--- src/rtl/id_hazard_pkg.sv ---
// Shared definitions for the ID-stage hazard controller: opcodes, FSM states,
// scoreboard widths and source-operand decode helpers.
package id_hazard_pkg;

    localparam int unsigned CNT_W   = 2;
    localparam int unsigned FLUSH_W = 2;
    localparam logic [CNT_W-1:0] CNT_MAX = '1;

    localparam logic [6:0] OP     = 7'b0110011;
    localparam logic [6:0] OP_IMM = 7'b0010011;
    localparam logic [6:0] LOAD   = 7'b0000011;
    localparam logic [6:0] STORE  = 7'b0100011;
    localparam logic [6:0] BRANCH = 7'b1100011;
    localparam logic [6:0] JAL    = 7'b1101111;
    localparam logic [6:0] JALR   = 7'b1100111;
    localparam logic [6:0] LUI    = 7'b0110111;
    localparam logic [6:0] AUIPC  = 7'b0010111;
    localparam logic [6:0] SYSTEM = 7'b1110011;

    typedef enum logic [1:0] {
        RUN,
        FLUSH,
        HALT
    } state_e;

    function automatic logic uses_rs1(input logic [6:0] opc);
        case (opc)
            OP, OP_IMM, LOAD, STORE, BRANCH, JALR: return 1'b1;
            JAL, LUI, AUIPC, SYSTEM:               return 1'b0;
            default:                               return 1'b0;
        endcase
    endfunction

    function automatic logic uses_rs2(input logic [6:0] opc);
        case (opc)
            OP, STORE, BRANCH: return 1'b1;
            default:           return 1'b0;
        endcase
    endfunction

endpackage

--- src/rtl/id_hazard_ctrl_scoreboard.sv ---
// Per-register in-flight write counters (x1..x31) with one issue port, one
// retire port and two pending read ports for the ID-stage sources.
module hazard_scoreboard
    import id_hazard_pkg::*;
#(
    parameter bit WB_BYPASS = 1'b1
) (
    input  logic       clk,
    input  logic       rst,
    input  logic       issue_en,
    input  logic [4:0] issue_addr,
    input  logic       retire_en,
    input  logic [4:0] retire_addr,
    input  logic [4:0] rs1_addr,
    input  logic [4:0] rs2_addr,
    output logic       rs1_pending,
    output logic       rs2_pending
);

    logic [31:1][CNT_W-1:0] cnt_q;
    logic [31:1][CNT_W-1:0] cnt_d;

    // A write-through register file makes the last outstanding write visible
    // in the same cycle it retires.
    function automatic logic is_pending(input logic [CNT_W-1:0] cnt, input logic retiring);
        return (cnt != '0) && !(WB_BYPASS && (cnt == CNT_W'(1)) && retiring);
    endfunction

    always_comb begin
        cnt_d = cnt_q;
        for (int unsigned r = 1; r < 32; r++) begin
            if (issue_en && (issue_addr == r[4:0]) && !(retire_en && (retire_addr == r[4:0]))) begin
                if (cnt_q[r[4:0]] != CNT_MAX) begin
                    cnt_d[r[4:0]] = cnt_q[r[4:0]] + CNT_W'(1);
                end
            end else if (retire_en && (retire_addr == r[4:0]) && !(issue_en && (issue_addr == r[4:0]))) begin
                if (cnt_q[r[4:0]] != '0) begin
                    cnt_d[r[4:0]] = cnt_q[r[4:0]] - CNT_W'(1);
                end
            end
        end
    end

    always_ff @(posedge clk or negedge rst) begin
        if (!rst) begin
            cnt_q <= '0;
        end else begin
            cnt_q <= cnt_d;
        end
    end

    always_comb begin
        rs1_pending = 1'b0;
        rs2_pending = 1'b0;
        if (rs1_addr != '0) begin
            rs1_pending = is_pending(cnt_q[rs1_addr], retire_en && (retire_addr == rs1_addr));
        end
        if (rs2_addr != '0) begin
            rs2_pending = is_pending(cnt_q[rs2_addr], retire_en && (retire_addr == rs2_addr));
        end
    end

endmodule

--- src/rtl/id_hazard_ctrl.sv ---
// ID-stage sequencing: RAW stall via scoreboard, post-redirect flush and SYSTEM halt.
// Define ID_HAZARD_STATS_EN to add the stall/flush/halt cycle counter ports.
module id_hazard_ctrl
    import id_hazard_pkg::*;
#(
    parameter int unsigned FLUSH_CYCLES = 1,
    parameter bit          WB_BYPASS    = 1'b1
) (
    input  logic        clk,
    input  logic        rst,
    input  logic        id_valid,
    input  logic [31:0] id_inst,
    input  logic        id_wreg,
    input  logic        jump_valid,
    input  logic [4:0]  wb_rd_addr,
    input  logic        wb_wea,
    input  logic        resume,
    output logic        pc_we,
    output logic        ifid_we,
    output logic        wist,
    output logic        stall,
    output logic        redirect,
    output logic        halted
`ifdef ID_HAZARD_STATS_EN
    ,
    output logic [31:0] stall_cnt,
    output logic [31:0] flush_cnt,
    output logic [31:0] halt_cnt
`endif
);

    localparam logic [FLUSH_W-1:0] FLUSH_LOAD = FLUSH_W'(FLUSH_CYCLES);

    state_e             state_q, state_d;
    logic [FLUSH_W-1:0] fctr_q, fctr_d;
    logic [6:0]         opcode;
    logic [4:0]         rs1, rs2, rd;
    logic               rs1_pend, rs2_pend, src_pending, issue_en;
    logic               unused_inst_bits;

    assign opcode           = id_inst[6:0];
    assign rd               = id_inst[11:7];
    assign rs1              = id_inst[19:15];
    assign rs2              = id_inst[24:20];
    assign unused_inst_bits = ^{id_inst[31:25], id_inst[14:12]};

    hazard_scoreboard #(
        .WB_BYPASS(WB_BYPASS)
    ) u_sb (
        .clk        (clk),
        .rst        (rst),
        .issue_en   (issue_en),
        .issue_addr (rd),
        .retire_en  (wb_wea),
        .retire_addr(wb_rd_addr),
        .rs1_addr   (rs1),
        .rs2_addr   (rs2),
        .rs1_pending(rs1_pend),
        .rs2_pending(rs2_pend)
    );

    // Outputs are forced to their reset values combinationally so they respond
    // to an asserted reset without waiting for a clock edge.
    always_comb begin
        src_pending = (uses_rs1(opcode) && rs1_pend) || (uses_rs2(opcode) && rs2_pend);
        state_d     = state_q;
        fctr_d      = fctr_q;
        pc_we       = 1'b0;
        ifid_we     = 1'b0;
        wist        = 1'b1;
        stall       = 1'b0;
        redirect    = 1'b0;
        halted      = 1'b0;
        if (rst) begin
            case (state_q)
                RUN: begin
                    stall    = id_valid && src_pending;
                    redirect = id_valid && jump_valid && !stall;
                    pc_we    = !stall;
                    ifid_we  = !stall;
                    wist     = !id_valid || stall;
                    if (redirect) begin
                        state_d = FLUSH;
                        fctr_d  = FLUSH_LOAD;
                    end else if (id_valid && !stall && (opcode == SYSTEM)) begin
                        state_d = HALT;
                    end
                end
                FLUSH: begin
                    pc_we   = 1'b1;
                    ifid_we = 1'b1;
                    if ((fctr_q == FLUSH_W'(1)) || (fctr_q == '0)) begin
                        state_d = RUN;
                        fctr_d  = '0;
                    end else begin
                        fctr_d = fctr_q - FLUSH_W'(1);
                    end
                end
                HALT: begin
                    halted = 1'b1;
                    if (resume) begin
                        state_d = RUN;
                    end
                end
                default: state_d = RUN;
            endcase
        end
        issue_en = id_valid && !wist && !stall && id_wreg;
    end

    always_ff @(posedge clk or negedge rst) begin
        if (!rst) begin
            state_q <= RUN;
            fctr_q  <= '0;
        end else begin
            state_q <= state_d;
            fctr_q  <= fctr_d;
        end
    end

`ifdef ID_HAZARD_STATS_EN
    logic [31:0] stall_cnt_q, stall_cnt_d;
    logic [31:0] flush_cnt_q, flush_cnt_d;
    logic [31:0] halt_cnt_q, halt_cnt_d;

    always_comb begin
        stall_cnt_d = stall_cnt_q + 32'(stall);
        flush_cnt_d = flush_cnt_q + 32'(state_q == FLUSH);
        halt_cnt_d  = halt_cnt_q + 32'(state_q == HALT);
    end

    always_ff @(posedge clk or negedge rst) begin
        if (!rst) begin
            stall_cnt_q <= '0;
            flush_cnt_q <= '0;
            halt_cnt_q  <= '0;
        end else begin
            stall_cnt_q <= stall_cnt_d;
            flush_cnt_q <= flush_cnt_d;
            halt_cnt_q  <= halt_cnt_d;
        end
    end

    assign stall_cnt = stall_cnt_q;
    assign flush_cnt = flush_cnt_q;
    assign halt_cnt  = halt_cnt_q;
`endif

endmodule
--- config.mk ---
export PLATFORM = asap7
export DESIGN_NAME = id_hazard_ctrl
export DESIGN_NICKNAME = d
export VERILOG_FILES = /design/src/rtl/id_hazard_pkg.sv /design/src/rtl/id_hazard_ctrl_scoreboard.sv /design/src/rtl/id_hazard_ctrl.sv
export SDC_FILE = /design/constraint.sdc
export NUM_CORES = 1
export LEC_CHECK = 0
export ABC_AREA = 1
export BUFFER_PORTS_ARGS = -buffer_cell BUFx2_ASAP7_75t_R
export CAP_MARGIN = 40
export CORE_ASPECT_RATIO = 0.8
export CORE_MARGIN = 2
export CORE_UTILIZATION = 54
export CORNER = WC
export CTS_CLUSTER_SIZE = 10
export DETAILED_ROUTE_END_ITERATION = 8
export PLACE_DENSITY = 0.84
export SETUP_SLACK_MARGIN = 20.0
export SLEW_MARGIN = 15
export SYNTH_ARGS = -nofsm -noshare
export SYNTH_HDL_FRONTEND = slang
export SYNTH_SLANG_ARGS = --single-unit
--- constraint.sdc ---
# times in ps, capacitances in fF
create_clock -name clk -period 645 [get_ports clk]
set_clock_uncertainty 15 [all_clocks]
set_input_delay 96.75 -clock clk [delete_from_list [all_inputs] [get_ports clk]]
set_output_delay 96.75 -clock clk [all_outputs]
set_load 2 [all_outputs]
==> results of run 1 <==
-- per-stage QoR --
| step | power [mW] | cells | area, µm² | hold slack (ps) | utilization |
|---|---|---|---|---|---|
| after floorplan | 0.2740 | 1070 | 115.8 | 53.50 | - |
| after CTS | 0.3847 | 1330 | 130.3 | 11.66 | 0.6382 |
| final | 0.3903 | 1336 | 131.8 | 10.61 | 0.6456 |
| after global routing | 0.4055 | 1336 | 131.8 | 6.661 | 0.6456 |
| after detailed placement | 0.3037 | 1250 | 123.6 | 72.43 | 0.6052 |
| after global placement | 0.2996 | 1250 | 123.6 | 73.49 | 0.6052 |
-- metal layers --
| metal | GRT usage | vias to the layer above |
|---|---|---|
| M1 | - | 3673 |
| M2 | 0.2191 | 5136 |
| M3 | 0.2023 | 779 |
| M4 | 0.02164 | 76 |
| M5 | 0.02185 | 0 |
| M6 | 0 | 0 |
| M7 | 0 | - |
-- power groups by stage --
stage,logic [mW],registers [mW],clock network (mW)
global route,0.221,0.116,0.0682
floorplan,0.153,0.121,0
global placement,0.176,0.124,0
detailed placement,0.179,0.124,0
CTS,0.206,0.114,0.0642
finish,0.212,0.115,0.0640
-- registers in the layout, indices dropped and copies added, names as in the netlist --
name and count:
state_q 2, u_sb.cnt_q 62, fctr_q 2
-- how the worst max path moves through the flow --
stage,start,to,slack (ps),depth (start not counted)
6_report,u_sb.cnt_q[4],u_sb.cnt_q[33],-17,17
5_1_grt,u_sb.cnt_q[31],wist,-36,13
4_1_cts,u_sb.cnt_q[37],redirect,-8,13
3_5_place_dp,id_inst[20],pc_we,-37,16
3_3_place_gp,id_inst[20],ifid_we,-29,16
2_1_floorplan,id_inst[15],u_sb.cnt_q[30],22,18
-- cells in the final DEF (no fill, tap or decap), drive strengths merged --
| master | count |
|---|---|
| AOI211 | 1 |
| NAND2 | 98 |
| OAI22 | 1 |
| AND2 | 47 |
| OR3 | 27 |
| NOR2 | 145 |
| TIEHI | 66 |
| OA21 | 7 |
| AO21 | 101 |
| INV | 163 |
| OAI21 | 96 |
| AOI221 | 1 |
| DFFASRHQN | 66 |
| BUF | 215 |
| XOR2 | 4 |
| OR2 | 4 |
| OA211 | 1 |
| NOR3 | 7 |
| AND4 | 2 |
| OA22 | 1 |
| AND3 | 56 |
| AOI21 | 78 |
| XNOR2 | 6 |
| AOI22 | 29 |
| NAND3 | 20 |
-- cell type report --
class                   count  area share
inverters                 160     0.05718
multi-input cells         732      0.5708
tie cells                  66     0.02190
well taps                  94     0.02079
flip-flops and latches     66      0.1898
repair inverters            1   0.0007742
repair buffers            203      0.1274
clock buffers              12     0.01017
clock inverters             2    0.001217
-- logic make-up after synthesis --
| family | count (synthesis) |
|---|---|
| other | 1 |
| DFF | 66 |
| buffers and inverters | 206 |
| xor gates and xnor gates | 10 |
| AOI/OAI and AO/OA | 316 |
| and+or+nand+nor | 406 |
-- repair_timing --
action                     CTS  global route
pin swaps                   33            20
resized for setup           16            23
gates cloned                 0             1
setup endpoints to repair    5            30
hold endpoints to repair    16             0
setup buffers               66             6
hold buffers                 1             0
==> qor.csv, run 1 <==
metric;value;unit
Period Utilization, post-route;1.027;
Yosys reg bits;66;
crit path cell chain;NOR2x1 -> OAI21x1 -> AOI21x1 -> AOI21x1 -> AOI21x1 -> INVx1 -> NOR2x1 -> OAI21x1 -> BUFx3 -> NAND3x2 -> BUFx2 -> BUFx6f -> NOR3x2 -> INVx5 -> OR3x1 -> BUFx6f -> AOI22x1;
Critical path buffers and inverters;6;
Reg2Reg Setup Slack;-17;ps
violations in the final reports;setup timing;
DIE HEIGHT;16.94;µm
count leader, synth;INVx1;
Initial Util;0.5533;
die width;20.17;µm
setup TNS;-72.90;ps
max-cap violations;0;
io pins;50;
min setup slack post-route;-17.16;ps
Simple-Gate Fraction of Synth Area;0.3373;
internal power;0.2177;mW
WL M2;886;µm
routed wl M4;401;µm
share of cells above drive strength 1;0.2568;
largest cells by area after synthesis;DFFASRHQNx1, NOR2x1, OAI21x1, AOI21x1, AO21x1;
sequential share of power;0.294;
post-DP HPWL;2109;µm
combinational power share;0.542;
total inserted antenna cells;0;
crit end category;register;
largest family of logic cells by synthesized area;simple AND/OR/NAND/NOR gates;
CP Launch Type;register;
number of cells on the worst reg-to-reg path;17;
Clock Sink Count;66;
XOR/XNOR Fraction of Synth Area;0.01420;
Netlist cell types;41;
Post-Route WL;2747;µm
sequential area share after synthesis;0.2214;
HP Class;input pin to asynchronous set/reset pin;
port bufs;39;
pin count of the biggest net entering global routing;51;
total grt overflow;0;
area of the multi-input gates;75.25;µm²
max-slew violation count;0;
highest routed layer;M5;
fmax;1510;MHz
Final GP Congestion;0.6481;
Skew-Pair Late Insertion Delay;96;ps
worst slew pin tran;217.1;ps
core area;204.2;µm²
Final ANT Viol Nets;0;
Via density;7.234;
Synth Instances;1005;
critical path's slowest cell;DFFASRHQNx1;
DRT Pass-1 Iters;4;
H-Tree Depth;3;
VDD IR max;1.491;mV
reg2reg start;u_sb.cnt_q[4];
Post-Place Worst Slack;-36.92;ps
Sw Share;0.4386;
number of global-route vias before repair;8675;
first-pass GRT wire length;4252;µm
Primary FF master, synth;DFFASRHQNx1;
routed len/inst;2.056;µm
leak pwr;1424;nW
delay-heaviest family, CP;buffers and inverters;
DRC viols;0;
Clock Power Share;0.164;
reg2reg end;u_sb.cnt_q[33];
worst stage delay on the critical path;116;ps
Final setup viols;15;
Num CTS Buffers;9;
clock-pin slew on the worst setup and hold paths;33;ps
adder-cell share of the synthesized area;0;
CP required;696;ps
GR Util All Layers;0.09632;
Root Driver;BUFx4;
TritonCTS clock tree;done;
Synth top cells by count;INVx1, NOR2x1, AO21x1, NAND2x1, OAI21x1;
CP Class;register to register;
Syn. warnings;1;
Die Footprint;341.6;µm²
Yosys top cell by area;DFFASRHQNx1;
clk buf depth;2;
most frequent cell on the critical path;AOI21x1;
# fillers;1045;
vias;9664;
Cell Area, Synth;113.0;µm²
sw power;0.1712;mW
final hold violations;0;
flip-flop and latch area;25.02;µm²
async set or reset register ratio after synthesis;1.000;
Core Rows;47;
1st-iter DRT viols;214;
Area Overhead vs Synth;16.69;%
share of the synthesized area in the top cell type;0.2214;
Slew HR;0.3216;
DR WL M3;1383;µm
NumNets Final;1283;
outcome;finished with violations;
unrepaired setup endpoints after global routing;yes;
WP data arrival;713;ps
Compound-Gate Fraction of Synth Area;0.3086;
Pwr per Cell Area;2961;mW/mm²
syn avg cell area;0.1124;µm²
min cycle time layout;662.2;ps
peak fanout along the critical path;6;
Note: power is estimated with default switching activity, not from simulation.
==> inputs of run 2 (changes only) <==
--- a/config.mk
+++ b/config.mk
@@ -12,6 +12,7 @@
 export CORE_MARGIN = 2
 export CORE_UTILIZATION = 54
 export CORNER = WC
+export CTS_BUF_LIST = BUFx8_ASAP7_75t_R
 export CTS_CLUSTER_SIZE = 10
 export DETAILED_ROUTE_END_ITERATION = 8
 export PLACE_DENSITY = 0.84
==> constraint.sdc (replaced) <==
# times in ps, capacitances in fF
create_clock -name clk -period 645 [get_ports clk]
set_clock_uncertainty 15 [all_clocks]
set_input_delay 0 -clock clk [delete_from_list [all_inputs] [get_ports clk]]
set_output_delay 0 -clock clk [all_outputs]
set_load 2 [all_outputs]
==> qor.csv, run 2 (synthesized netlist as in run 1, its figures left out) <==
metric;value;unit;change
worst slew pin tran;215.5;ps;was 217.1 ps
GR Util All Layers;0.09217;;was 0.09632
flip-flop and latch area;25.02;µm²;unchanged
Num CTS Buffers;9;;unchanged
pin count of the biggest net entering global routing;44;;was 51
most frequent cells in the layout;INVx1, NOR2x1, BUFx2;;was BUFx2, INVx1, NOR2x1
post-DP HPWL;2010;µm;was 2109 µm
Post-Place Worst Slack;21.23;ps;was -36.92 ps
number of global-route vias before repair;8286;;was 8675
Final setup viols;0;;was 15
WP data arrival;653;ps;was 713 ps
combinational power share;0.488;;was 0.542
Via density;7.410;;was 7.234
Die Footprint;341.6;µm²;unchanged
Largest regs;u_sb.cnt_q: 62 flops, fctr_q: 2 flops, state_q: 2 flops;;unchanged
share of cells above drive strength 1;0.1962;;was 0.2568
area of the multi-input gates;74.84;µm²;was 75.25 µm²
crit end category;register;;unchanged
Reg2Reg Setup Slack;26;ps;was -17 ps
fmax;1617;MHz;was 1510 MHz
Post-Route WL;2620;µm;was 2747 µm
HP Class;input pin to register;;was input pin to asynchronous set/reset pin
DR WL M3;1314;µm;was 1383 µm
Period Utilization, post-route;0.9589;;was 1.027
first-pass GRT wire length;4092;µm;was 4252 µm
Clock Power Share;0.203;;was 0.164
CP Class;register to register;;unchanged
commonest non-fill, non-tap cell in the layout;INVx1;;was BUFx2
largest register by flop count;u_sb.cnt_q;;unchanged
total inserted antenna cells;0;;unchanged
H-Tree Depth;3;;unchanged
peak fanout along the critical path;7;;was 6
CP Launch Type;register;;unchanged
Final GP Congestion;0.6229;;was 0.6481
unrepaired setup endpoints after global routing;yes;;unchanged
DRC viols;0;;unchanged
final hold violations;0;;unchanged
min cycle time layout;618.5;ps;was 662.2 ps
max-slew violation count;0;;unchanged
DIE HEIGHT;16.94;µm;unchanged
Core Rows;47;;unchanged
Pwr per Cell Area;3103;mW/mm²;was 2961 mW/mm²
reg2reg start;u_sb.cnt_q[25];;was u_sb.cnt_q[4]
hold depth;4;;
internal power;0.2154;mW;was 0.2177 mW
Clock Sink Count;66;;unchanged
routed len/inst;2.078;µm;was 2.056 µm
sw power;0.1705;mW;was 0.1712 mW
Root Driver;BUFx8;;was BUFx4
total grt overflow;0;;unchanged
sequential share of power;0.308;;was 0.294
clock-pin slew on the worst setup and hold paths;24;ps;was 33 ps
max-cap violations;0;;unchanged
1st-iter DRT viols;180;;was 214
# fillers;1040;;was 1045
hold wc startpoint;id_inst[9];;
Initial Util;0.5533;;unchanged
io pins;50;;unchanged
core area;204.2;µm²;unchanged
leak pwr;1280;nW;was 1424 nW
reg2reg end;u_sb.cnt_q[2];;was u_sb.cnt_q[33]
number of cells on the worst reg-to-reg path;15;;was 17
clk buf depth;2;;unchanged
Final ANT Viol Nets;0;;unchanged
port bufs;39;;unchanged
Sw Share;0.4403;;was 0.4386
post-layout util;0.6109;;was 0.6456
WL M2;866;µm;was 886 µm
Final Power;0.3871;mW;was 0.3903 mW
vias;9344;;was 9664
die width;20.17;µm;unchanged
Skew-Pair Late Insertion Delay;79;ps;was 96 ps
min setup slack post-route;26.48;ps;was -17.16 ps
outcome;finished clean;;was finished with violations
TritonCTS clock tree;done;;unchanged
Slew HR;0.3265;;was 0.3216
VDD IR max;1.949;mV;was 1.491 mV
NumNets Final;1206;;was 1283
Largest register FFs;62;;unchanged
Hold Path Sink;u_sb.cnt_q[60];;
Area Overhead vs Synth;10.41;%;was 16.69%
DRT Pass-1 Iters;4;;unchanged
CP required;679;ps;was 696 ps
routed wl M4;364;µm;was 401 µm
setup TNS;0;ps;was -72.90 ps
placed instance area;119.3;µm²;was 123.6 µm²
Finished Cell Area;124.7;µm²;was 131.8 µm²
## run 2: cell types whose count changed in the layout (fill, tap and decap cells not counted), moves of 2 or more
cell    change
BUFx2      -42
BUFx3      -18
BUFx6f     -15
BUFx4       -9
INVx1       +9
BUFx8       +7
NOR2x1      +6
NOR2x2      -6
INVx2       -5
BUFx5       -2
## run 2: repair_timing
item | 4_1_cts | 5_1_grt
hold buffers | 10 | 0
gates resized for setup | 0 | 4
endpoints found under the setup margin | 0 | 47
setup buffers | 0 | 32
endpoints found under the hold margin | 33 | 0
## run 2: worst max-delay path, stage by stage (launching register included)
cell	delay (ps)
DFFASRHQNx1	121
BUFx2	50
NOR2x1	20
OAI21x1	19
AOI21x1	25
OAI21x1	25
AOI21x1	28
NOR2x1	23
AOI21x1	22
NOR2x1	41
NAND3x2	49
BUFx3	52
NOR3x1	28
NAND3x1	30
NAND3x1	20
NAND2x1	18
## run 2: how the worst max path moves through the flow
| stage | slack [ps] | from | end | depth (start not counted) |
|---|---|---|---|---|
| detailed placement | 21 | u_sb.cnt_q[25] | u_sb.cnt_q[32] | 14 |
| CTS | 21 | u_sb.cnt_q[25] | u_sb.cnt_q[32] | 14 |
| global placement | 31 | u_sb.cnt_q[47] | u_sb.cnt_q[32] | 14 |
| floorplan | 52 | u_sb.cnt_q[2] | u_sb.cnt_q[30] | 16 |
| global route | 17 | u_sb.cnt_q[28] | u_sb.cnt_q[61] | 13 |
| finish | 26 | u_sb.cnt_q[25] | u_sb.cnt_q[2] | 15 |
## run 2: power groups by stage
stage                     combinational [mW]  clock, mW  sequential (mW)
after detailed placement               0.174          0            0.123
after floorplan                        0.153          0            0.121
after global routing                   0.198     0.0822            0.121
after global placement                 0.171          0            0.123
final                                  0.189     0.0787            0.119
after CTS                              0.175     0.0790            0.122
## run 2: layout make-up
cell class                 count  share of cell area
tap                           94             0.02197
sequential                    66              0.2006
inverter                     160             0.05972
multi-input combinational    732              0.5999
clock inverter                 7            0.003740
clock buffer                   9             0.01262
timing repair buffer         126             0.07772
tie                           66             0.02314
timing repair inverter         1           0.0005844
## run 2: stage by stage
step           cells  hold WS, ps
2_1_floorplan   1070       -43.25
3_3_place_gp    1202        12.11
3_5_place_dp    1202        10.68
4_1_cts         1228        1.097
5_1_grt         1261        2.521
6_report        1261        3.588
## run 2: metal layers
metal / GRT usage / vias up / part of all wire
M1: - / 3521 / -
M2: 0.2101 / 5033 / 0.33
M3: 0.1908 / 722 / 0.50
M4: 0.02254 / 66 / 0.14
M5: 0.02209 / 2 / 0.028
M6: 0 / 0 / 0
M7: 0 / - / 0
==> inputs of run 3 (changes only) <==
--- a/config.mk
+++ b/config.mk
@@ -6,7 +6,7 @@
 export NUM_CORES = 1
 export LEC_CHECK = 0
 export ABC_AREA = 1
-export BUFFER_PORTS_ARGS = -buffer_cell BUFx2_ASAP7_75t_R
+export BUFFER_PORTS_ARGS = -buffer_cell BUFx4_ASAP7_75t_R
 export CAP_MARGIN = 40
 export CORE_ASPECT_RATIO = 0.8
 export CORE_MARGIN = 2
==> qor.csv, run 3 (synthesized netlist as in run 1, its figures left out) <==
metric;value;unit;change
setup TNS;0;ps;unchanged
CP required;676;ps;was 679 ps
GR Util All Layers;0.09384;;was 0.09217
VDD IR max;1.465;mV;was 1.949 mV
number of global-route vias before repair;8172;;was 8286
flip-flop and latch area;25.02;µm²;unchanged
total inserted antenna cells;0;;unchanged
commonest non-fill, non-tap cell in the layout;INVx1;;unchanged
most frequent cell on the critical path;NAND2x1;;
Pwr per Cell Area;3099;mW/mm²;was 3103 mW/mm²
reg2reg end;u_sb.cnt_q[28];;was u_sb.cnt_q[2]
max-cap violations;0;;unchanged
critical path's slowest cell;DFFASRHQNx1;;unchanged
worst slew pin tran;237.6;ps;was 215.5 ps
violations in the final reports;hold timing;;
die width;20.17;µm;unchanged
HP Class;input pin to asynchronous set/reset pin;;was input pin to register
crit path cell chain;INVx1 -> OA21x2 -> AOI21x1 -> NAND2x1 -> NAND2x1 -> AOI21x1 -> INVx2 -> NAND2x1 -> OAI21x1 -> NAND2x1 -> NOR2x1 -> NAND3x2 -> OR3x1 -> NAND2x1 -> OAI21x1;;was BUFx2 -> NOR2x1 -> OAI21x1 -> AOI21x1 -> OAI21x1 -> AOI21x1 -> NOR2x1 -> AOI21x1 -> NOR2x1 -> NAND3x2 -> BUFx3 -> NOR3x1 -> NAND3x1 -> NAND3x1 -> NAND2x1
Area Overhead vs Synth;10.66;%;was 10.41%
DRT Pass-1 Iters;4;;unchanged
routed wl M4;381;µm;was 364 µm
total grt overflow;0;;unchanged
CP Launch Type;register;;unchanged
Reg2Reg Setup Slack;28;ps;was 26 ps
Final ANT Viol Nets;0;;unchanged
most frequent cells in the layout;INVx1, NOR2x1, AO21x1;;was INVx1, NOR2x1, BUFx2
Initial Util;0.5533;;unchanged
Skew-Pair Late Insertion Delay;79;ps;about the same
max-slew violation count;0;;unchanged
core area;204.2;µm²;unchanged
share of cells above drive strength 1;0.1894;;was 0.1962
DRC viols;0;;unchanged
Core Rows;47;;unchanged
H-Tree Depth;3;;unchanged
Period Utilization, post-route;0.9562;;was 0.9589
clk buf depth;2;;unchanged
largest register by flop count;u_sb.cnt_q;;unchanged
Final Power;0.3875;mW;was 0.3871 mW
Via density;7.424;;was 7.410
pin count of the biggest net entering global routing;45;;was 44
first-pass GRT wire length;4106;µm;was 4092 µm
reg2reg start;u_sb.cnt_q[37];;was u_sb.cnt_q[25]
fmax;1621;MHz;was 1617 MHz
Largest register FFs;62;;unchanged
final hold violations;3;;was 0
clock-pin slew on the worst setup and hold paths;24;ps;about the same
area of the multi-input gates;74.77;µm²;was 74.84 µm²
peak fanout along the critical path;6;;was 7
Largest regs;u_sb.cnt_q: 62 flops, fctr_q: 2 flops, state_q: 2 flops;;unchanged
unrepaired setup endpoints after global routing;yes;;unchanged
TritonCTS clock tree;done;;unchanged
1st-iter DRT viols;230;;was 180
crit end category;register;;unchanged
DIE HEIGHT;16.94;µm;unchanged
Slew HR;0.2575;;was 0.3265
min cycle time layout;616.8;ps;was 618.5 ps
Final Instance Count excl. Fillers;1250;;was 1261
worst stage delay on the critical path;107;ps;was 121 ps
Die Footprint;341.6;µm²;unchanged
Clock Sink Count;66;;unchanged
Inst Count DP;1201;;was 1202
leak pwr;1298;nW;was 1280 nW
Post-Route WL;2711;µm;was 2620 µm
NumNets Final;1195;;was 1206
CP Class;register to register;;unchanged
WL M2;880;µm;was 866 µm
routed len/inst;2.169;µm;was 2.078 µm
post-DP HPWL;2071;µm;was 2010 µm
Final setup viols;0;;unchanged
Num CTS Buffers;9;;unchanged
Final GP Congestion;0.6367;;was 0.6229
vias;9280;;was 9344
number of cells on the worst reg-to-reg path;15;;unchanged
WP data arrival;647;ps;was 653 ps
DR WL M3;1352;µm;was 1314 µm
port bufs;39;;unchanged
# fillers;1100;;was 1040
Root Driver;BUFx8;;unchanged
post-layout util;0.6122;;was 0.6109
hold slack final;-0.8135;ps;was 3.588 ps
io pins;50;;unchanged
outcome;finished with violations;;was finished clean
run 3: repair_timing:
action,CTS,global route
hold buffers,5,0
pin swaps,0,19
endpoints found under the setup margin,1,25
resized for setup,0,6
setup buffers,2,26
hold endpoints to repair,31,0
run 3: where the power goes:
group          total, mW  leakage (nW)  switching, mW  internal (mW)
clock network     0.0783          35.7         0.0385         0.0397
registers          0.120           142         0.0247         0.0955
logic              0.189          1120          0.108         0.0801
run 3: worst max-delay path: cells and delay by family (launching register included):
family | cells | cell delay [ps]
AOI/OAI and AO/OA | 5 | 134
DFF | 1 | 107
buffers and inverters | 2 | 47
and+or+nand+nor | 8 | 276
run 3: worst max-delay path by stage:
stage	startpoint	end	slack (ps)	cells past startpoint
2_1_floorplan	u_sb.cnt_q[2]	u_sb.cnt_q[30]	52	16
4_1_cts	u_sb.cnt_q[2]	u_sb.cnt_q[2]	22	16
3_5_place_dp	id_inst[15]	u_sb.cnt_q[24]	18	15
6_report	u_sb.cnt_q[37]	u_sb.cnt_q[28]	28	15
3_3_place_gp	u_sb.cnt_q[49]	u_sb.cnt_q[2]	27	16
5_1_grt	u_sb.cnt_q[9]	u_sb.cnt_q[2]	15	16
run 3: cell type report:
type / instances / share of cell area
Sequential cell: 66 / 0.2001
Timing Repair Buffer: 116 / 0.08117
Tap cell: 94 / 0.02192
Clock buffer: 9 / 0.01259
Clock inverter: 7 / 0.003615
Inverter: 160 / 0.05948
Tie cell: 66 / 0.02309
Multi-Input combinational cell: 732 / 0.5980
run 3: metrics by stage:
stage / setup slack (ps) / area, µm²
2_1_floorplan: 52.39 / 115.8
6_report: 28.24 / 125.0
4_1_cts: 21.86 / 122.8
5_1_grt: 15.03 / 125.0
3_3_place_gp: 27.14 / 120.3
3_5_place_dp: 18.24 / 120.3
run 3: per-layer routing:
| metal | global-route usage | part of all wire | vias up |
|---|---|---|---|
| M7 | 0 | 0 | - |
| M6 | 0 | 0.0030 | 0 |
| M5 | 0.02374 | 0.032 | 10 |
| M4 | 0.02040 | 0.14 | 90 |
| M3 | 0.1922 | 0.50 | 719 |
| M2 | 0.2176 | 0.32 | 4962 |
| M1 | - | - | 3499 |
